This design was run with a modified .lib file in place of the original IHP SG13G2 PDK's. Gate delays, capacitances and power were changed (see the excerpt below), so these are not the results of the original IHP SG13G2. The PDK's .lef, .gds and wire RC files are unchanged.

**src/rtl/dual_port_ram_pkg.sv**
```systemverilog
// Shared definitions for the parametrised dual-port RAM: clear-sequencer
// state encoding and the legal read-latency settings.
package dual_port_ram_pkg;

  typedef enum logic {
    ST_IDLE  = 1'b0,
    ST_CLEAR = 1'b1
  } clear_state_t;

  localparam int RL_COMB = 0;
  localparam int RL_REG  = 1;

  function automatic logic is_legal_latency(input int lat);
    return (lat == RL_COMB) || (lat == RL_REG);
  endfunction

endpackage

```
**src/rtl/ram_clear_sequencer.sv**
```systemverilog
// Sweeps every address once after reset or on request so the array has a
// known value; busy marks the cycles in which it owns the write path.
module ram_clear_sequencer
  import dual_port_ram_pkg::*;
#(
  parameter int ADDR_WIDTH = 6
) (
  input  logic                  clockPulse,
  input  logic                  resetN,
  input  logic                  clearStart,
  output logic                  clearWrite,
  output logic [ADDR_WIDTH-1:0] clearAddr,
  output logic                  busy,
  output clear_state_t          clearState
);

  localparam logic [ADDR_WIDTH-1:0] LAST_ADDR = {ADDR_WIDTH{1'b1}};

  clear_state_t          state;
  logic [ADDR_WIDTH-1:0] addr_q;

  // Termination is by compare against the last address, so the counter is
  // parked at zero ready for the next request instead of relying on wrap.
  always_ff @(posedge clockPulse or negedge resetN) begin
    if (!resetN) begin
      state  <= ST_CLEAR;
      addr_q <= '0;
    end else begin
      case (state)
        ST_CLEAR: begin
          if (addr_q == LAST_ADDR) begin
            state  <= ST_IDLE;
            addr_q <= '0;
          end else begin
            addr_q <= addr_q + 1'b1;
          end
        end
        ST_IDLE: begin
          if (clearStart) begin
            state  <= ST_CLEAR;
            addr_q <= '0;
          end
        end
        default: begin
          state  <= ST_CLEAR;
          addr_q <= '0;
        end
      endcase
    end
  end

  assign clearWrite = (state == ST_CLEAR);
  assign busy       = (state == ST_CLEAR);
  assign clearAddr  = addr_q;
  assign clearState = state;

endmodule

```
**src/rtl/dual_port_ram_param.sv**
```systemverilog
// True dual-port RAM with selectable read latency, port-A-wins collision
// handling with a registered flag, and a built-in clear sweep.
module dual_port_ram_param
  import dual_port_ram_pkg::*;
#(
  parameter int                    DATA_WIDTH   = 16,
  parameter int                    ADDR_WIDTH   = 6,
  parameter int                    READ_LATENCY = 0,
  parameter logic [DATA_WIDTH-1:0] CLEAR_VALUE  = '0
) (
  input  logic                  clockPulse,
  input  logic                  resetN,
  input  logic                  aWriteEnable,
  input  logic [ADDR_WIDTH-1:0] aAddress,
  input  logic [DATA_WIDTH-1:0] aWriteData,
  output logic [DATA_WIDTH-1:0] aReadData,
  input  logic                  bWriteEnable,
  input  logic [ADDR_WIDTH-1:0] bAddress,
  input  logic [DATA_WIDTH-1:0] bWriteData,
  output logic [DATA_WIDTH-1:0] bReadData,
  input  logic                  clearStart,
  output logic                  busy,
  output logic                  collision
);

  localparam int DEPTH = 1 << ADDR_WIDTH;

  if (!is_legal_latency(READ_LATENCY)) begin : g_bad_latency
    $error("dual_port_ram_param: READ_LATENCY must be 0 or 1");
  end

  logic                  clear_write;
  logic [ADDR_WIDTH-1:0] clear_addr;
  clear_state_t          clear_state;
  logic                  clearing;

  ram_clear_sequencer #(
    .ADDR_WIDTH(ADDR_WIDTH)
  ) u_clear (
    .clockPulse(clockPulse),
    .resetN    (resetN),
    .clearStart(clearStart),
    .clearWrite(clear_write),
    .clearAddr (clear_addr),
    .busy      (busy),
    .clearState(clear_state)
  );

  assign clearing = (clear_state == ST_CLEAR);

  logic [DATA_WIDTH-1:0] mem [DEPTH];

  logic                  wr_a;
  logic [ADDR_WIDTH-1:0] addr_a;
  logic [DATA_WIDTH-1:0] data_a;
  logic                  wr_b;
  logic                  same_addr_dual;

  // While the sweep runs it replaces port A entirely and user writes are dropped.
  assign wr_a   = clearing ? clear_write : aWriteEnable;
  assign addr_a = clearing ? clear_addr  : aAddress;
  assign data_a = clearing ? CLEAR_VALUE : aWriteData;

  assign same_addr_dual = aWriteEnable && bWriteEnable && (aAddress == bAddress);
  assign wr_b           = bWriteEnable && !clearing && !same_addr_dual;

  always_ff @(posedge clockPulse) begin
    if (wr_b) begin
      mem[bAddress] <= bWriteData;
    end
    if (wr_a) begin
      mem[addr_a] <= data_a;
    end
  end

  always_ff @(posedge clockPulse or negedge resetN) begin
    if (!resetN) begin
      collision <= 1'b0;
    end else begin
      collision <= same_addr_dual && !clearing;
    end
  end

  if (READ_LATENCY == RL_REG) begin : g_reg_read
    logic [DATA_WIDTH-1:0] a_rd_q;
    logic [DATA_WIDTH-1:0] b_rd_q;

    // Read-first: the register samples the word as it was before this edge's write.
    always_ff @(posedge clockPulse or negedge resetN) begin
      if (!resetN) begin
        a_rd_q <= '0;
        b_rd_q <= '0;
      end else begin
        a_rd_q <= mem[aAddress];
        b_rd_q <= mem[bAddress];
      end
    end

    assign aReadData = a_rd_q;
    assign bReadData = b_rd_q;
  end else begin : g_comb_read
    assign aReadData = mem[aAddress];
    assign bReadData = mem[bAddress];
  end

endmodule

```
**config.mk**
```make
export PLATFORM = ihp-sg13g2
export DESIGN_NAME = dual_port_ram_param
export DESIGN_NICKNAME = d
export VERILOG_FILES = /design/src/rtl/dual_port_ram_pkg.sv /design/src/rtl/ram_clear_sequencer.sv /design/src/rtl/dual_port_ram_param.sv
export SDC_FILE = /design/constraint.sdc
export NUM_CORES = 2
export LEC_CHECK = 0
export BUFFER_PORTS_ARGS = -buffer_cell sg13g2_buf_2
export CORE_AREA = 18 18 589 478
export DETAILED_ROUTE_END_ITERATION = 12
export DIE_AREA = 0 0 607 496
export GPL_ROUTABILITY_DRIVEN = 0
export LIB_FILES = /design/modified/sg13g2_stdcell_typ_1p20V_25C.lib
export PLACE_DENSITY = 0.75
export RECOVER_POWER = 25
export SYNTH_ARGS = -nofsm -noshare
export SYNTH_HDL_FRONTEND = slang
export SYNTH_SLANG_ARGS = --single-unit
export TNS_END_PERCENT = 30
```
**constraint.sdc**
```tcl
create_clock -name clockPulse -period 3 [get_ports clockPulse]
set_clock_uncertainty 0.2 [all_clocks]
set_input_delay 0.15 -clock clockPulse [delete_from_list [all_inputs] [get_ports clockPulse]]
set_output_delay 0.15 -clock clockPulse [all_outputs]
set_load 0.03 [all_outputs]
```
**ihp-sg13g2_excerpts/config.mk**
```make
# Some lines of ihp-sg13g2/config.mk
# A value set with ?= is a default, which the design's own settings replace.
export DONT_USE_CELLS += \
sg13g2_lgcp_1 \
sg13g2_sighold \
sg13g2_slgcp_1 \
sg13g2_dfrbp_2
export IO_PLACER_V ?= Metal2
export IO_PLACER_H ?= Metal3
export CORE_MARGIN ?= 17.5
export PLACE_DENSITY ?= 0.65
export MIN_ROUTING_LAYER    ?= Metal2
export MAX_ROUTING_LAYER    ?= Metal5
```
**ihp-sg13g2_excerpts/tech.lef**
```lef
# Some lines of ihp-sg13g2/lef/sg13g2_tech.lef
LAYER Metal2
  TYPE ROUTING ;
  DIRECTION VERTICAL ;
  PITCH 0.48 ;
  WIDTH 0.20 ;
END Metal2
LAYER Metal3
  TYPE ROUTING ;
  DIRECTION HORIZONTAL ;
  PITCH 0.42 ;
  WIDTH 0.20 ;
END Metal3
LAYER Metal4
  TYPE ROUTING ;
  DIRECTION VERTICAL ;
  PITCH 0.48 ;
  WIDTH 0.20 ;
END Metal4
LAYER Metal5
  TYPE ROUTING ;
  DIRECTION HORIZONTAL ;
  PITCH 0.42 ;
  WIDTH 0.20 ;
END Metal5
# Some lines of ihp-sg13g2/lef/sg13g2_stdcell.lef
SITE CoreSite
  CLASS CORE ;
  SIZE 0.48 BY 3.78 ;
END CoreSite
```
**ihp-sg13g2_excerpts/setRC.tcl**
```tcl
# Some lines of ihp-sg13g2/setRC.tcl
# kohm/um and pF/um, for estimates until the routed wires are extracted.
set_layer_rc -layer Metal2 -resistance 2.53519E-03 -capacitance 1.69121E-04
set_layer_rc -layer Metal3 -resistance 1.54329E-03 -capacitance 1.82832E-04
set_layer_rc -layer Metal4 -resistance 6.31424E-04 -capacitance 1.66454E-04
set_layer_rc -layer Metal5 -resistance 6.84051E-04 -capacitance 8.57431E-05
set_wire_rc -signal -resistance 2.07259E-03 -capacitance 1.73072E-04
set_wire_rc -clock -resistance 2.48603E-03 -capacitance 1.44812E-04
```
**ihp-sg13g2_excerpts/modified/cells.lib**
```liberty
/* modified .lib (not the original values) */
/* An excerpt, not the whole library; the values are the modified ones that the flow read. It holds,
   for a selection of cell families, the type with the most total area after synthesis. Some cells
   of the worst setup path after layout are included. Delay tables are given for some arcs of that
   path, cut to the rows and columns near its slews and loads. Where several tables fit an arc's
   edges, the slowest sets its delay; tables that set no delay on this path are left out. The other
   tables are samples, cut to their first index points. Other cells, attributes and tables are
   omitted. */
/* /design/modified/sg13g2_stdcell_typ_1p20V_25C.lib (modified) */
library (sg13g2_stdcell_typ_1p20V_25C) {
  delay_model : table_lookup;
  capacitive_load_unit (1,pf);
  leakage_power_unit : "1pW";
  time_unit : "1ns";
  voltage_unit : "1V";
  input_threshold_pct_fall : 50;
  input_threshold_pct_rise : 50;
  nom_voltage : 1.2;
  output_threshold_pct_fall : 50;
  output_threshold_pct_rise : 50;
  slew_lower_threshold_pct_fall : 20;
  slew_lower_threshold_pct_rise : 20;
  slew_upper_threshold_pct_fall : 80;
  slew_upper_threshold_pct_rise : 80;
  power_lut_template (POWER_7x7ds1) {
    variable_1 : input_transition_time;
    variable_2 : total_output_net_capacitance;
  }
  lu_table_template (TIMING_DELAY_7x7ds1) {
    variable_1 : input_net_transition;
    variable_2 : total_output_net_capacitance;
  }
  power_lut_template (passive_POWER_7x1ds1) {
    variable_1 : input_transition_time;
  }
  cell (sg13g2_a221oi_1) {
    area : 14.5152;
    pin (Y) {
      direction : "output";
      function : "!((A1*A2)+(B1*B2)+C1)";
      max_capacitance : 0.3;
      timing () {
        related_pin : "B1";
        timing_sense : negative_unate;
        timing_type : combinational;
        when : "(A1 * !A2 * B2 * !C1)";
        cell_rise (TIMING_DELAY_7x7ds1) {
          index_1 ("0.0186, 0.0966");
          index_2 ("0.001, 0.0234");
          values ( \
            "0.09639, 0.299194", \
            "0.123326, 0.32921" \
          );
        }
      }
    }
    pin (A1) {
      direction : "input";
      capacitance : 0.00355986;
      rise_capacitance : 0.0035295;
      fall_capacitance : 0.00359022;
    }
    pin (A2) {
      direction : "input";
      capacitance : 0.00360296;
      rise_capacitance : 0.00366091;
      fall_capacitance : 0.00354503;
    }
    pin (B1) {
      direction : "input";
      capacitance : 0.00350944;
      rise_capacitance : 0.00349945;
      fall_capacitance : 0.00351942;
    }
    pin (B2) {
      direction : "input";
      capacitance : 0.00362471;
      rise_capacitance : 0.0037023;
      fall_capacitance : 0.00354713;
    }
    pin (C1) {
      direction : "input";
      capacitance : 0.00342708;
      rise_capacitance : 0.00352004;
      fall_capacitance : 0.00333412;
    }
  }
  cell (sg13g2_a22oi_1) {
    area : 10.8486;
    cell_leakage_power : 243.014;
    pin (Y) {
      direction : "output";
      function : "!((A1*A2)+(B1*B2))";
      max_capacitance : 0.3;
    }
    pin (A1) {
      direction : "input";
      capacitance : 0.00372433;
      rise_capacitance : 0.00369668;
      fall_capacitance : 0.00375198;
    }
    pin (A2) {
      direction : "input";
      capacitance : 0.00371483;
      rise_capacitance : 0.00377647;
      fall_capacitance : 0.0036532;
    }
    pin (B1) {
      direction : "input";
      capacitance : 0.00364544;
      rise_capacitance : 0.00381006;
      fall_capacitance : 0.00348084;
    }
    pin (B2) {
      direction : "input";
      capacitance : 0.00361847;
      rise_capacitance : 0.00369455;
      fall_capacitance : 0.0035424;
    }
  }
  cell (sg13g2_and2_1) {
    area : 9.072;
    cell_leakage_power : 154.123;
    pin (X) {
      direction : "output";
      function : "(A*B)";
      max_capacitance : 0.3;
      timing () {
        related_pin : "B";
        timing_sense : positive_unate;
        timing_type : combinational;
        cell_rise (TIMING_DELAY_7x7ds1) {
          index_1 ("0.0966, 0.174");
          index_2 ("0.0234, 0.039");
          values ( \
            "0.178271, 0.223662", \
            "0.201438, 0.246889" \
          );
        }
      }
    }
    pin (A) {
      direction : "input";
      capacitance : 0.00231373;
      rise_capacitance : 0.00231538;
      fall_capacitance : 0.00231207;
    }
    pin (B) {
      direction : "input";
      capacitance : 0.00230787;
      rise_capacitance : 0.00235644;
      fall_capacitance : 0.00225929;
    }
  }
  cell (sg13g2_buf_2) {
    area : 9.072;
    pin (X) {
      direction : "output";
      function : "A";
      max_capacitance : 0.6;
      timing () {
        related_pin : "A";
        timing_sense : positive_unate;
        timing_type : combinational;
        cell_fall (TIMING_DELAY_7x7ds1) {
          index_1 ("0.0186, 0.0966, 0.174");
          index_2 ("0.001, 0.0468, 0.078");
          values ( \
            "0.0476172, 0.095603, 0.123011", \
            "0.0759164, 0.124916, 0.15239", \
            "0.094522, 0.145007, 0.172601" \
          );
        }
      }
    }
    pin (A) {
      direction : "input";
      capacitance : 0.0024883;
      rise_capacitance : 0.00252985;
      fall_capacitance : 0.00244674;
    }
  }
  cell (sg13g2_buf_4) {
    area : 14.5152;
    cell_leakage_power : 425.066;
    pin (X) {
      direction : "output";
      function : "A";
      max_capacitance : 1.2;
    }
    pin (A) {
      direction : "input";
      capacitance : 0.00351704;
      rise_capacitance : 0.00366624;
      fall_capacitance : 0.00336785;
    }
  }
  cell (sg13g2_dfrbpq_1) {
    area : 48.9888;
    cell_leakage_power : 469.675;
    pin (Q) {
      direction : "output";
      function : "IQ";
      max_capacitance : 0.3;
      timing () {
        related_pin : "CLK";
        timing_sense : non_unate;
        timing_type : rising_edge;
        cell_rise (TIMING_DELAY_7x7ds1) {
          index_1 ("0.0186, 0.0966, 0.174");
          index_2 ("0.001, 0.0234, 0.039");
          values ( \
            "0.137555, 0.194969, 0.233087", \
            "0.170617, 0.228538, 0.266758", \
            "0.193206, 0.25102, 0.28923" \
          );
        }
      }
    }
    pin (CLK) {
      direction : "input";
      capacitance : 0.00315744;
      rise_capacitance : 0.00338506;
      fall_capacitance : 0.00289187;
      internal_power () {
        rise_power (passive_POWER_7x1ds1) {
          index_1 ("0.0186, 0.0966, 0.174");
          values ( \
            "0.00972118, 0.00938124, 0.00940447" \
          );
        }
      }
    }
    pin (D) {
      direction : "input";
      capacitance : 0.00161837;
      rise_capacitance : 0.00160686;
      fall_capacitance : 0.00162988;
    }
    pin (RESET_B) {
      direction : "input";
      capacitance : 0.00579879;
      rise_capacitance : 0.00581011;
      fall_capacitance : 0.00578935;
    }
    ff (IQ,IQN) {
      clear : "RESET_B'";
      clocked_on : "CLK";
      next_state : "D";
    }
  }
  cell (sg13g2_inv_2) {
    area : 7.2576;
    cell_leakage_power : 177.598;
    pin (Y) {
      direction : "output";
      function : "!(A)";
      max_capacitance : 0.6;
      timing () {
        related_pin : "A";
        timing_sense : negative_unate;
        timing_type : combinational;
        cell_rise (TIMING_DELAY_7x7ds1) {
          index_1 ("0.0186, 0.0966, 0.174");
          index_2 ("0.001, 0.0468");
          values ( \
            "0.0130537, 0.0615405", \
            "0.0245744, 0.0925027", \
            "0.0301683, 0.116877" \
          );
        }
      }
    }
    pin (A) {
      direction : "input";
      capacitance : 0.00516414;
      rise_capacitance : 0.00525652;
      fall_capacitance : 0.00507175;
    }
  }
  cell (sg13g2_mux2_1) {
    area : 18.144;
    cell_leakage_power : 312.851;
    pin (X) {
      direction : "output";
      function : "(!S*A0)+(S*A1)";
      max_capacitance : 0.3;
      timing () {
        related_pin : "S";
        timing_sense : negative_unate;
        timing_type : combinational;
        when : "(A0 * !A1)";
        cell_fall (TIMING_DELAY_7x7ds1) {
          index_1 ("0.174, 0.3294, 0.6408");
          index_2 ("0.001, 0.0234");
          values ( \
            "0.146882, 0.196956", \
            "0.170074, 0.22022", \
            "0.203997, 0.254161" \
          );
        }
      }
      internal_power () {
        related_pin : "S";
        rise_power (POWER_7x7ds1) {
          index_1 ("0.0186, 0.0966");
          index_2 ("0.001, 0.0234");
          values ( \
            "0.0108921, 0.0113488", \
            "0.0107825, 0.0112161" \
          );
        }
      }
    }
    pin (A0) {
      direction : "input";
      capacitance : 0.00289177;
      rise_capacitance : 0.00293593;
      fall_capacitance : 0.0028476;
    }
    pin (A1) {
      direction : "input";
      capacitance : 0.00299999;
      rise_capacitance : 0.00304398;
      fall_capacitance : 0.00295601;
    }
    pin (S) {
      direction : "input";
      capacitance : 0.00525232;
      rise_capacitance : 0.00530045;
      fall_capacitance : 0.00520419;
    }
  }
  cell (sg13g2_nand2_1) {
    area : 7.2576;
    cell_leakage_power : 108.869;
    pin (Y) {
      direction : "output";
      function : "!(A*B)";
      max_capacitance : 0.3;
    }
    pin (A) {
      direction : "input";
      capacitance : 0.00357855;
      rise_capacitance : 0.00363027;
      fall_capacitance : 0.00352683;
    }
    pin (B) {
      direction : "input";
      capacitance : 0.00369287;
      rise_capacitance : 0.00383908;
      fall_capacitance : 0.00354665;
    }
  }
  cell (sg13g2_nand4_1) {
    area : 10.8864;
    pin (Y) {
      direction : "output";
      function : "!(A*B*C*D)";
      max_capacitance : 0.3;
      timing () {
        related_pin : "B";
        timing_sense : negative_unate;
        timing_type : combinational;
        cell_fall (TIMING_DELAY_7x7ds1) {
          index_1 ("0.0186, 0.0966, 0.174");
          index_2 ("0.0234, 0.039");
          values ( \
            "0.256674, 0.382678", \
            "0.289662, 0.416284", \
            "0.320943, 0.448496" \
          );
        }
      }
    }
    pin (A) {
      direction : "input";
      capacitance : 0.00356008;
      rise_capacitance : 0.00359906;
      fall_capacitance : 0.00352108;
    }
    pin (B) {
      direction : "input";
      capacitance : 0.00373282;
      rise_capacitance : 0.00385266;
      fall_capacitance : 0.00361298;
    }
    pin (C) {
      direction : "input";
      capacitance : 0.00375605;
      rise_capacitance : 0.00389164;
      fall_capacitance : 0.00362045;
    }
    pin (D) {
      direction : "input";
      capacitance : 0.00371918;
      rise_capacitance : 0.00387037;
      fall_capacitance : 0.003568;
    }
  }
  cell (sg13g2_nor2_1) {
    area : 7.2576;
    cell_leakage_power : 118.581;
    pin (Y) {
      direction : "output";
      function : "!(A+B)";
      max_capacitance : 0.3;
      timing () {
        related_pin : "A";
        timing_sense : negative_unate;
        timing_type : combinational;
        cell_rise (TIMING_DELAY_7x7ds1) {
          index_1 ("0.0186, 0.0966, 0.174");
          index_2 ("0.001, 0.0234, 0.039");
          values ( \
            "0.0230713, 0.0951044, 0.144483", \
            "0.0360858, 0.112222, 0.161767", \
            "0.0431574, 0.127158, 0.177334" \
          );
        }
      }
    }
    pin (A) {
      direction : "input";
      capacitance : 0.00279743;
      rise_capacitance : 0.00277121;
      fall_capacitance : 0.00282365;
    }
    pin (B) {
      direction : "input";
      capacitance : 0.00268554;
      rise_capacitance : 0.00275335;
      fall_capacitance : 0.00261771;
    }
  }
  cell (sg13g2_o21ai_1) {
    area : 9.072;
    cell_leakage_power : 176.03;
    pin (Y) {
      direction : "output";
      function : "!((A1+A2)*B1)";
      max_capacitance : 0.3;
      timing () {
        related_pin : "A1";
        timing_sense : negative_unate;
        timing_type : combinational;
        cell_rise (TIMING_DELAY_7x7ds1) {
          index_1 ("0.0966, 0.174");
          index_2 ("0.001, 0.0234");
          values ( \
            "0.0810461, 0.217627", \
            "0.0968014, 0.2412" \
          );
        }
      }
      internal_power () {
        related_pin : "B1";
        rise_power (POWER_7x7ds1) {
          index_1 ("0.0186, 0.0966");
          index_2 ("0.001, 0.0234");
          values ( \
            "0.00117378, 0.00152972", \
            "0.00106748, 0.00136613" \
          );
        }
      }
    }
    pin (A1) {
      direction : "input";
      capacitance : 0.00333783;
      rise_capacitance : 0.00342954;
      fall_capacitance : 0.00324613;
    }
    pin (A2) {
      direction : "input";
      capacitance : 0.00330719;
      rise_capacitance : 0.00349226;
      fall_capacitance : 0.00312212;
    }
    pin (B1) {
      direction : "input";
      capacitance : 0.00317753;
      rise_capacitance : 0.00326662;
      fall_capacitance : 0.00308844;
    }
  }
  cell (sg13g2_or2_1) {
    area : 9.072;
    cell_leakage_power : 164.3;
    pin (X) {
      direction : "output";
      function : "(A+B)";
      max_capacitance : 0.3;
      timing () {
        related_pin : "A";
        timing_sense : positive_unate;
        timing_type : combinational;
        cell_rise (TIMING_DELAY_7x7ds1) {
          index_1 ("0.0186, 0.0966, 0.174");
          index_2 ("0.001, 0.0234, 0.039");
          values ( \
            "0.0417114, 0.0905323, 0.122673", \
            "0.0692125, 0.118421, 0.1506", \
            "0.0869478, 0.136799, 0.168949" \
          );
        }
      }
    }
    pin (A) {
      direction : "input";
      capacitance : 0.00241938;
      rise_capacitance : 0.00241011;
      fall_capacitance : 0.00242863;
    }
    pin (B) {
      direction : "input";
      capacitance : 0.00225118;
      rise_capacitance : 0.00230198;
      fall_capacitance : 0.00220036;
    }
  }
  cell (sg13g2_tiehi) {
    area : 7.2576;
    cell_leakage_power : 92.9058;
    pin (L_HI) {
      direction : "output";
      function : "1";
    }
  }
  cell (sg13g2_xor2_1) {
    area : 14.5152;
    cell_leakage_power : 190.362;
    pin (X) {
      direction : "output";
      function : "(A^B)";
      max_capacitance : 0.3;
      timing () {
        related_pin : "A";
        timing_sense : non_unate;
        timing_type : combinational;
        cell_rise (TIMING_DELAY_7x7ds1) {
          index_1 ("0.0186, 0.0966");
          index_2 ("0.001, 0.0234");
          values ( \
            "0.0405211, 0.13156", \
            "0.0602643, 0.154399" \
          );
        }
      }
    }
    pin (A) {
      direction : "input";
      capacitance : 0.00712413;
      rise_capacitance : 0.00720893;
      fall_capacitance : 0.00703933;
    }
    pin (B) {
      direction : "input";
      capacitance : 0.00636816;
      rise_capacitance : 0.00646879;
      fall_capacitance : 0.00626752;
    }
  }
}
```
Results with the modified .lib:
; ---- Use of the excerpt's cells after synthesis
[synth_cell_usage]
columns = lib_cell, n, area_um2
row1 = dfrbpq_1, 1032, 50556.4
row2 = mux2_1, 1550, 28123.2
row3 = o21ai_1, 849, 7702.1
row4 = nand2_1, 805, 5842.4
row5 = buf_4, 357, 5181.9
row6 = a22oi_1, 194, 2104.6
row7 = a221oi_1, 111, 1611.2
row8 = buf_2, 120, 1088.6
row9 = nor2_1, 70, 508.0
row10 = nand4_1, 43, 468.1
row11 = and2_1, 40, 362.9
row12 = or2_1, 18, 163.3
row13 = inv_2, 18, 130.6
row14 = xor2_1, 6, 87.1
row15 = tiehi, 1, 7.3
row16 = other types (27), 1204, 25664.7
row17 = total, 6418, 129602.5

; ---- Slew, load and delay along the final worst setup path
; With extracted wires. A load is pins plus wire; the timer also models wire resistance, so a delay can differ from the table's value at that load.
[layout_path_start]
kind = input to output
port_arrival_ns = 0.1500
[layout_arcs]
columns = lib_cell, pins, edge_in_out, wire_delay_in_ns, input_transition_ns, load_pF, cell_delay_ns
row1 = buf_2, A to X, rise to rise, 0.0000, 0.0001, 0.0782, 0.1221
row2 = buf_1, A to X, rise to rise, 0.0063, 0.1295, 0.0486, 0.1777
row3 = buf_1, A to X, rise to rise, 0.0010, 0.1583, 0.0755, 0.2404
row4 = buf_1, A to X, rise to rise, 0.0056, 0.2419, 0.0575, 0.2175
row5 = buf_1, A to X, rise to rise, 0.0014, 0.1863, 0.0589, 0.2116
row6 = mux2_1, S to X, rise to fall, 0.0006, 0.1906, 0.0048, 0.1579
row7 = a221oi_1, B1 to Y, fall to rise, 0.0000, 0.0304, 0.0049, 0.1356
row8 = a21oi_1, B1 to Y, rise to fall, 0.0000, 0.1368, 0.0078, 0.0777
row9 = o21ai_1, A1 to Y, fall to rise, 0.0001, 0.0985, 0.0165, 0.1760
row10 = and2_1, B to X, rise to rise, 0.0005, 0.1641, 0.0363, 0.2354
row11 = nand4_1, B to Y, rise to fall, 0.0014, 0.1615, 0.0330, 0.3939
row12 = buf_1, A to X, fall to fall, 0.0015, 0.4004, 0.0031, 0.1146
row13 = buf_2, A to X, fall to fall, 0.0000, 0.0263, 0.0378, 0.0884
[layout_capture]
arrival_ns = 2.5182
required_ns = 2.6500
slack_ns = 0.1318

Results with the modified .lib:
==> impl_metrics.prom <==
# TYPE chip_impl_metric gauge
chip_impl_info{name="outcome",value="finished with violations"} 1
chip_impl_info{name="failed_checks",value="max-fanout violations"} 1
chip_impl_metric{name="drt.antenna.violating_nets",unit=""} 0
chip_impl_info{name="hold_path_class",value="flop to flop"} 1
chip_impl_metric{name="relSlewSlack",unit=""} 0.649
chip_impl_metric{name="clk_path_buf_depth",unit=""} 4
chip_impl_info{name="tritoncts_clock_tree",value="done"} 1
chip_impl_metric{name="final-hold-violation-count",unit=""} 0
chip_impl_metric{name="floorplan.die.height",unit="um"} 496
chip_impl_metric{name="irDropWorstVdd",unit="mV"} 10.4
chip_impl_info{name="rsz0062_at_grt",value="false"} 1
chip_impl_metric{name="insertion_delay",unit="ns"} 0.32
chip_impl_metric{name="dr.pass1.iters",unit=""} 8
chip_impl_info{name="synth_top_flop_cell",value="sg13g2_dfrbpq_1"} 1
chip_impl_info{name="worstSetupStartpointType",value="input port"} 1
chip_impl_metric{name="viasPerCell",unit=""} 7.57
chip_impl_metric{name="wl_per_cell",unit="um"} 50.3
chip_impl_metric{name="sum_of_overflow_across_all_layers_after_global_routing",unit=""} 0
chip_impl_info{name="cell_types_with_the_largest_area_share_after_synthesis",value="sg13g2_dfrbpq_1, sg13g2_mux2_1, sg13g2_mux4_1"} 1
chip_impl_metric{name="yosys.cell_types.count",unit=""} 42
chip_impl_metric{name="clk_pin_slew",unit="ns"} 0.02
chip_impl_metric{name="nets",unit=""} 7965
chip_impl_metric{name="worstPathArrival",unit="ns"} 2.52
chip_impl_metric{name="tightest_slew",unit="ns"} 0.879
chip_impl_metric{name="dpl.cell_count",unit=""} 7713
chip_impl_metric{name="synthCells",unit=""} 6418
chip_impl_metric{name="min_period_over_period",unit=""} 0.956
chip_impl_metric{name="post-route-cell-area",unit="um^2"} 141000
chip_impl_metric{name="core.rowCount",unit=""} 121
chip_impl_metric{name="post_synth_instance_area",unit="um^2"} 130000
chip_impl_metric{name="h-tree-depth",unit=""} 5
chip_impl_metric{name="cts_made_buffers",unit=""} 178
chip_impl_metric{name="setup_viol",unit=""} 0
chip_impl_metric{name="internal_power",unit="uW"} 43500
chip_impl_metric{name="layout_min_cycle_time",unit="ns"} 2.87
chip_impl_metric{name="power.density",unit="nW/um^2"} 422
chip_impl_metric{name="total_routed_length",unit="um"} 398000
chip_impl_metric{name="cts.sinks",unit=""} 1032
chip_impl_metric{name="nFillCells",unit=""} 13574
chip_impl_metric{name="power.clock.fraction",unit=""} 0.263
chip_impl_metric{name="power.share.switching",unit=""} 0.270
chip_impl_metric{name="fin_worst_hold_slack",unit="ns"} 0.0740
chip_impl_metric{name="cellLeakagePower",unit="uW"} 12.9
chip_impl_metric{name="grt_antenna_before_repair",unit=""} 2
chip_impl_metric{name="finish.cell_count_without_fillers",unit=""} 7916
chip_impl_metric{name="postSynthRegisterBits",unit=""} 1032
chip_impl_metric{name="routed-via-count",unit=""} 59909
chip_impl_metric{name="pin_count",unit=""} 83
chip_impl_info{name="synth.most_common_cell",value="sg13g2_mux2_1"} 1
chip_impl_metric{name="design.core.area",unit="um^2"} 261000
chip_impl_metric{name="switchingPower",unit="uW"} 16100
chip_impl_metric{name="grt_usage",unit=""} 0.164
chip_impl_metric{name="fanout_violations",unit=""} 1
chip_impl_metric{name="layout-area-overhead-vs-synth",unit="%"} 8.83
chip_impl_metric{name="grt_start_max_net_pins",unit=""} 17
chip_impl_metric{name="io_buffer_count",unit=""} 82
chip_impl_metric{name="crit_path_max_fanout",unit=""} 8
chip_impl_metric{name="synth_area_per_inst",unit="um^2"} 20.2
chip_impl_metric{name="max_clock_freq",unit="MHz"} 349
chip_impl_metric{name="maxCapViolCount",unit=""} 0
chip_impl_metric{name="die_x",unit="um"} 607
chip_impl_metric{name="setup-tns-final",unit="ns"} 0
chip_impl_metric{name="die_area",unit="um^2"} 301000
chip_impl_metric{name="synth-seq-area-share",unit=""} 0.390
chip_impl_metric{name="placed_cell_area",unit="um^2"} 133000
chip_impl_metric{name="crit_required",unit="ns"} 2.65
chip_impl_metric{name="ys.warnings.count",unit=""} 1
chip_impl_info{name="critical_path.most_common_cell",value="sg13g2_buf_1"} 1
chip_impl_metric{name="via_count_of_the_first_global_routing_pass",unit=""} 56835
chip_impl_metric{name="drc",unit=""} 0
chip_impl_info{name="post_synth_top_cells",value="sg13g2_mux2_1, sg13g2_dfrbpq_1, sg13g2_o21ai_1, sg13g2_nand2_1, sg13g2_mux4_1"} 1
chip_impl_info{name="worst_setup_path_end_kind",value="primary output"} 1
chip_impl_metric{name="dpl.hpwl",unit="um"} 317000
chip_impl_metric{name="share_of_cells_above_drive_strength_1",unit=""} 0.0532
chip_impl_info{name="setup.worst_path.class",value="input port to primary output"} 1
chip_impl_info{name="critical_path.cell_chain",value="buf_2 > buf_1 > buf_1 > buf_1 > buf_1 > mux2_1 > a221oi_1 > a21oi_1 > o21ai_1 > and2_1 > nand4_1 > buf_1 > buf_2"} 1
chip_impl_info{name="root_buffer",value="sg13g2_buf_16"} 1
chip_impl_metric{name="seqPwrFrac",unit=""} 0.470
chip_impl_metric{name="synthDominantCellAreaShare",unit=""} 0.390
chip_impl_info{name="synth_top_area_cell",value="sg13g2_dfrbpq_1"} 1
chip_impl_metric{name="worst_path_largest_cell_delay",unit="ns"} 0.39
chip_impl_metric{name="comb_power_share",unit=""} 0.267
chip_impl_metric{name="initial_util",unit=""} 0.497
chip_impl_metric{name="nWellTaps",unit=""} 0
chip_impl_metric{name="report.final.slew_viol_count",unit=""} 0
chip_impl_info{name="timing.critical_path.slowest_stage_cell",value="sg13g2_nand4_1"} 1
chip_impl_metric{name="grt_pass1_wl",unit="um"} 540000
chip_impl_metric{name="dr.first_iter.drc_count",unit=""} 6516
chip_impl_metric{name="finalCoreUtilization",unit=""} 0.540
[cell type report]
type / count / area, um^2 / area share
antenna: 1 / 5.44 / 0.0000386
tie: 1024 / 7430 / 0.0527
inverter: 38 / 241 / 0.00171
clock buffer: 179 / 8120 / 0.0576
multi-input combinational: 4415 / 65100 / 0.462
timing repair buffer: 1227 / 9560 / 0.0678
sequential: 1032 / 50600 / 0.358
[critical path: cells and delay by family]
family          cells  cell delay, ns
mux                 1            0.16
simple gates        2            0.63
compound gates      3            0.40
buf+inv             7            1.17
[state kept, by name (all words and copies together) (netlist names)]
| name | cells |
|---|---|
| u_clear.busy | 1 |
| collision | 1 |
| u_clear.clearAddr | 6 |
| mem | 1024 |
[through the flow]
step	power, uW	worst slack, ns
6_report	59600	0.132
5_1_grt	60800	0.0228
4_1_cts	58800	0.0624
3_5_place_dp	43200	0.0645
3_3_place_gp	42700	0.0665
2_1_floorplan	38800	1.40
[power groups by stage]
stage	registers, uW	clock network (uW)	logic, uW
finish	28000	15700	15900
global route	28300	16000	16500
CTS	27800	15500	15500
detailed placement	27800	0	15300
floorplan	25900	0	12900
global placement	27600	0	15100
[cells in the final DEF (no fill, tap or decap), types with 111 or more instances in the layout]
cell | Yosys | routed
sg13g2_mux2_1 | 1550 | 1551
sg13g2_dfrbpq_1 | 1032 | 1032
sg13g2_tiehi | 1 | 1024
sg13g2_buf_1 | 254 | 1013
sg13g2_o21ai_1 | 849 | 849
sg13g2_nand2_1 | 805 | 810
sg13g2_mux4_1 | 383 | 383
sg13g2_a22oi_1 | 194 | 194
sg13g2_buf_16 | 28 | 179
sg13g2_buf_2 | 120 | 175
sg13g2_a221oi_1 | 111 | 111
[layer usage]
metal	global-route usage	vias up	wire length, um
Metal5	0.0138	-	11000
Metal4	0.0263	499	42600
Metal3	0.285	4527	190000
Metal2	0.338	28396	155000
Metal1	-	26487	-
[timing repair]
| item | CTS | global route |
|---|---|---|
| endpoints found under the hold margin | 161 | 0 |
| resized for setup | 0 | 1 |
| setup buffers | 0 | 0 |
| hold buffers | 23 | 0 |
| endpoints found under the setup margin | 0 | 1 |
[cells by family (layout without fill, tap and decap cells)]
kind of cell	after synthesis	count (layout)	share of synthesized area
multiplexers	1935	1935	0.330
AO/OA/AOI/OAI	1300	1300	0.101
AND/OR/NAND/NOR	1170	1170	0.0715
flip-flops	1032	1032	0.390
buffers and inverters	970	1444	0.106
XOR/XNOR	10	10	0.00112
other	1	1025	0.0000560
[path summary, 6_finish.rpt]
check / startpoint / end / slack [ns] / cells past startpoint
worst min register to register: mem[0][13] / mem[0][13] / 0.07 / 1
min in group asynchronous: resetN / u_clear.busy / 0.23 / 2
worst min-delay path: mem[0][13] / mem[0][13] / 0.07 / 1
worst max-delay path: bAddress[0] / bReadData[0] / 0.13 / 13
worst max register to register: u_clear.busy / mem[15][1] / 0.29 / 9
max in group asynchronous: resetN / u_clear.clearAddr[0] / 2.34 / 2
Power figures use the tool's default switching activity.
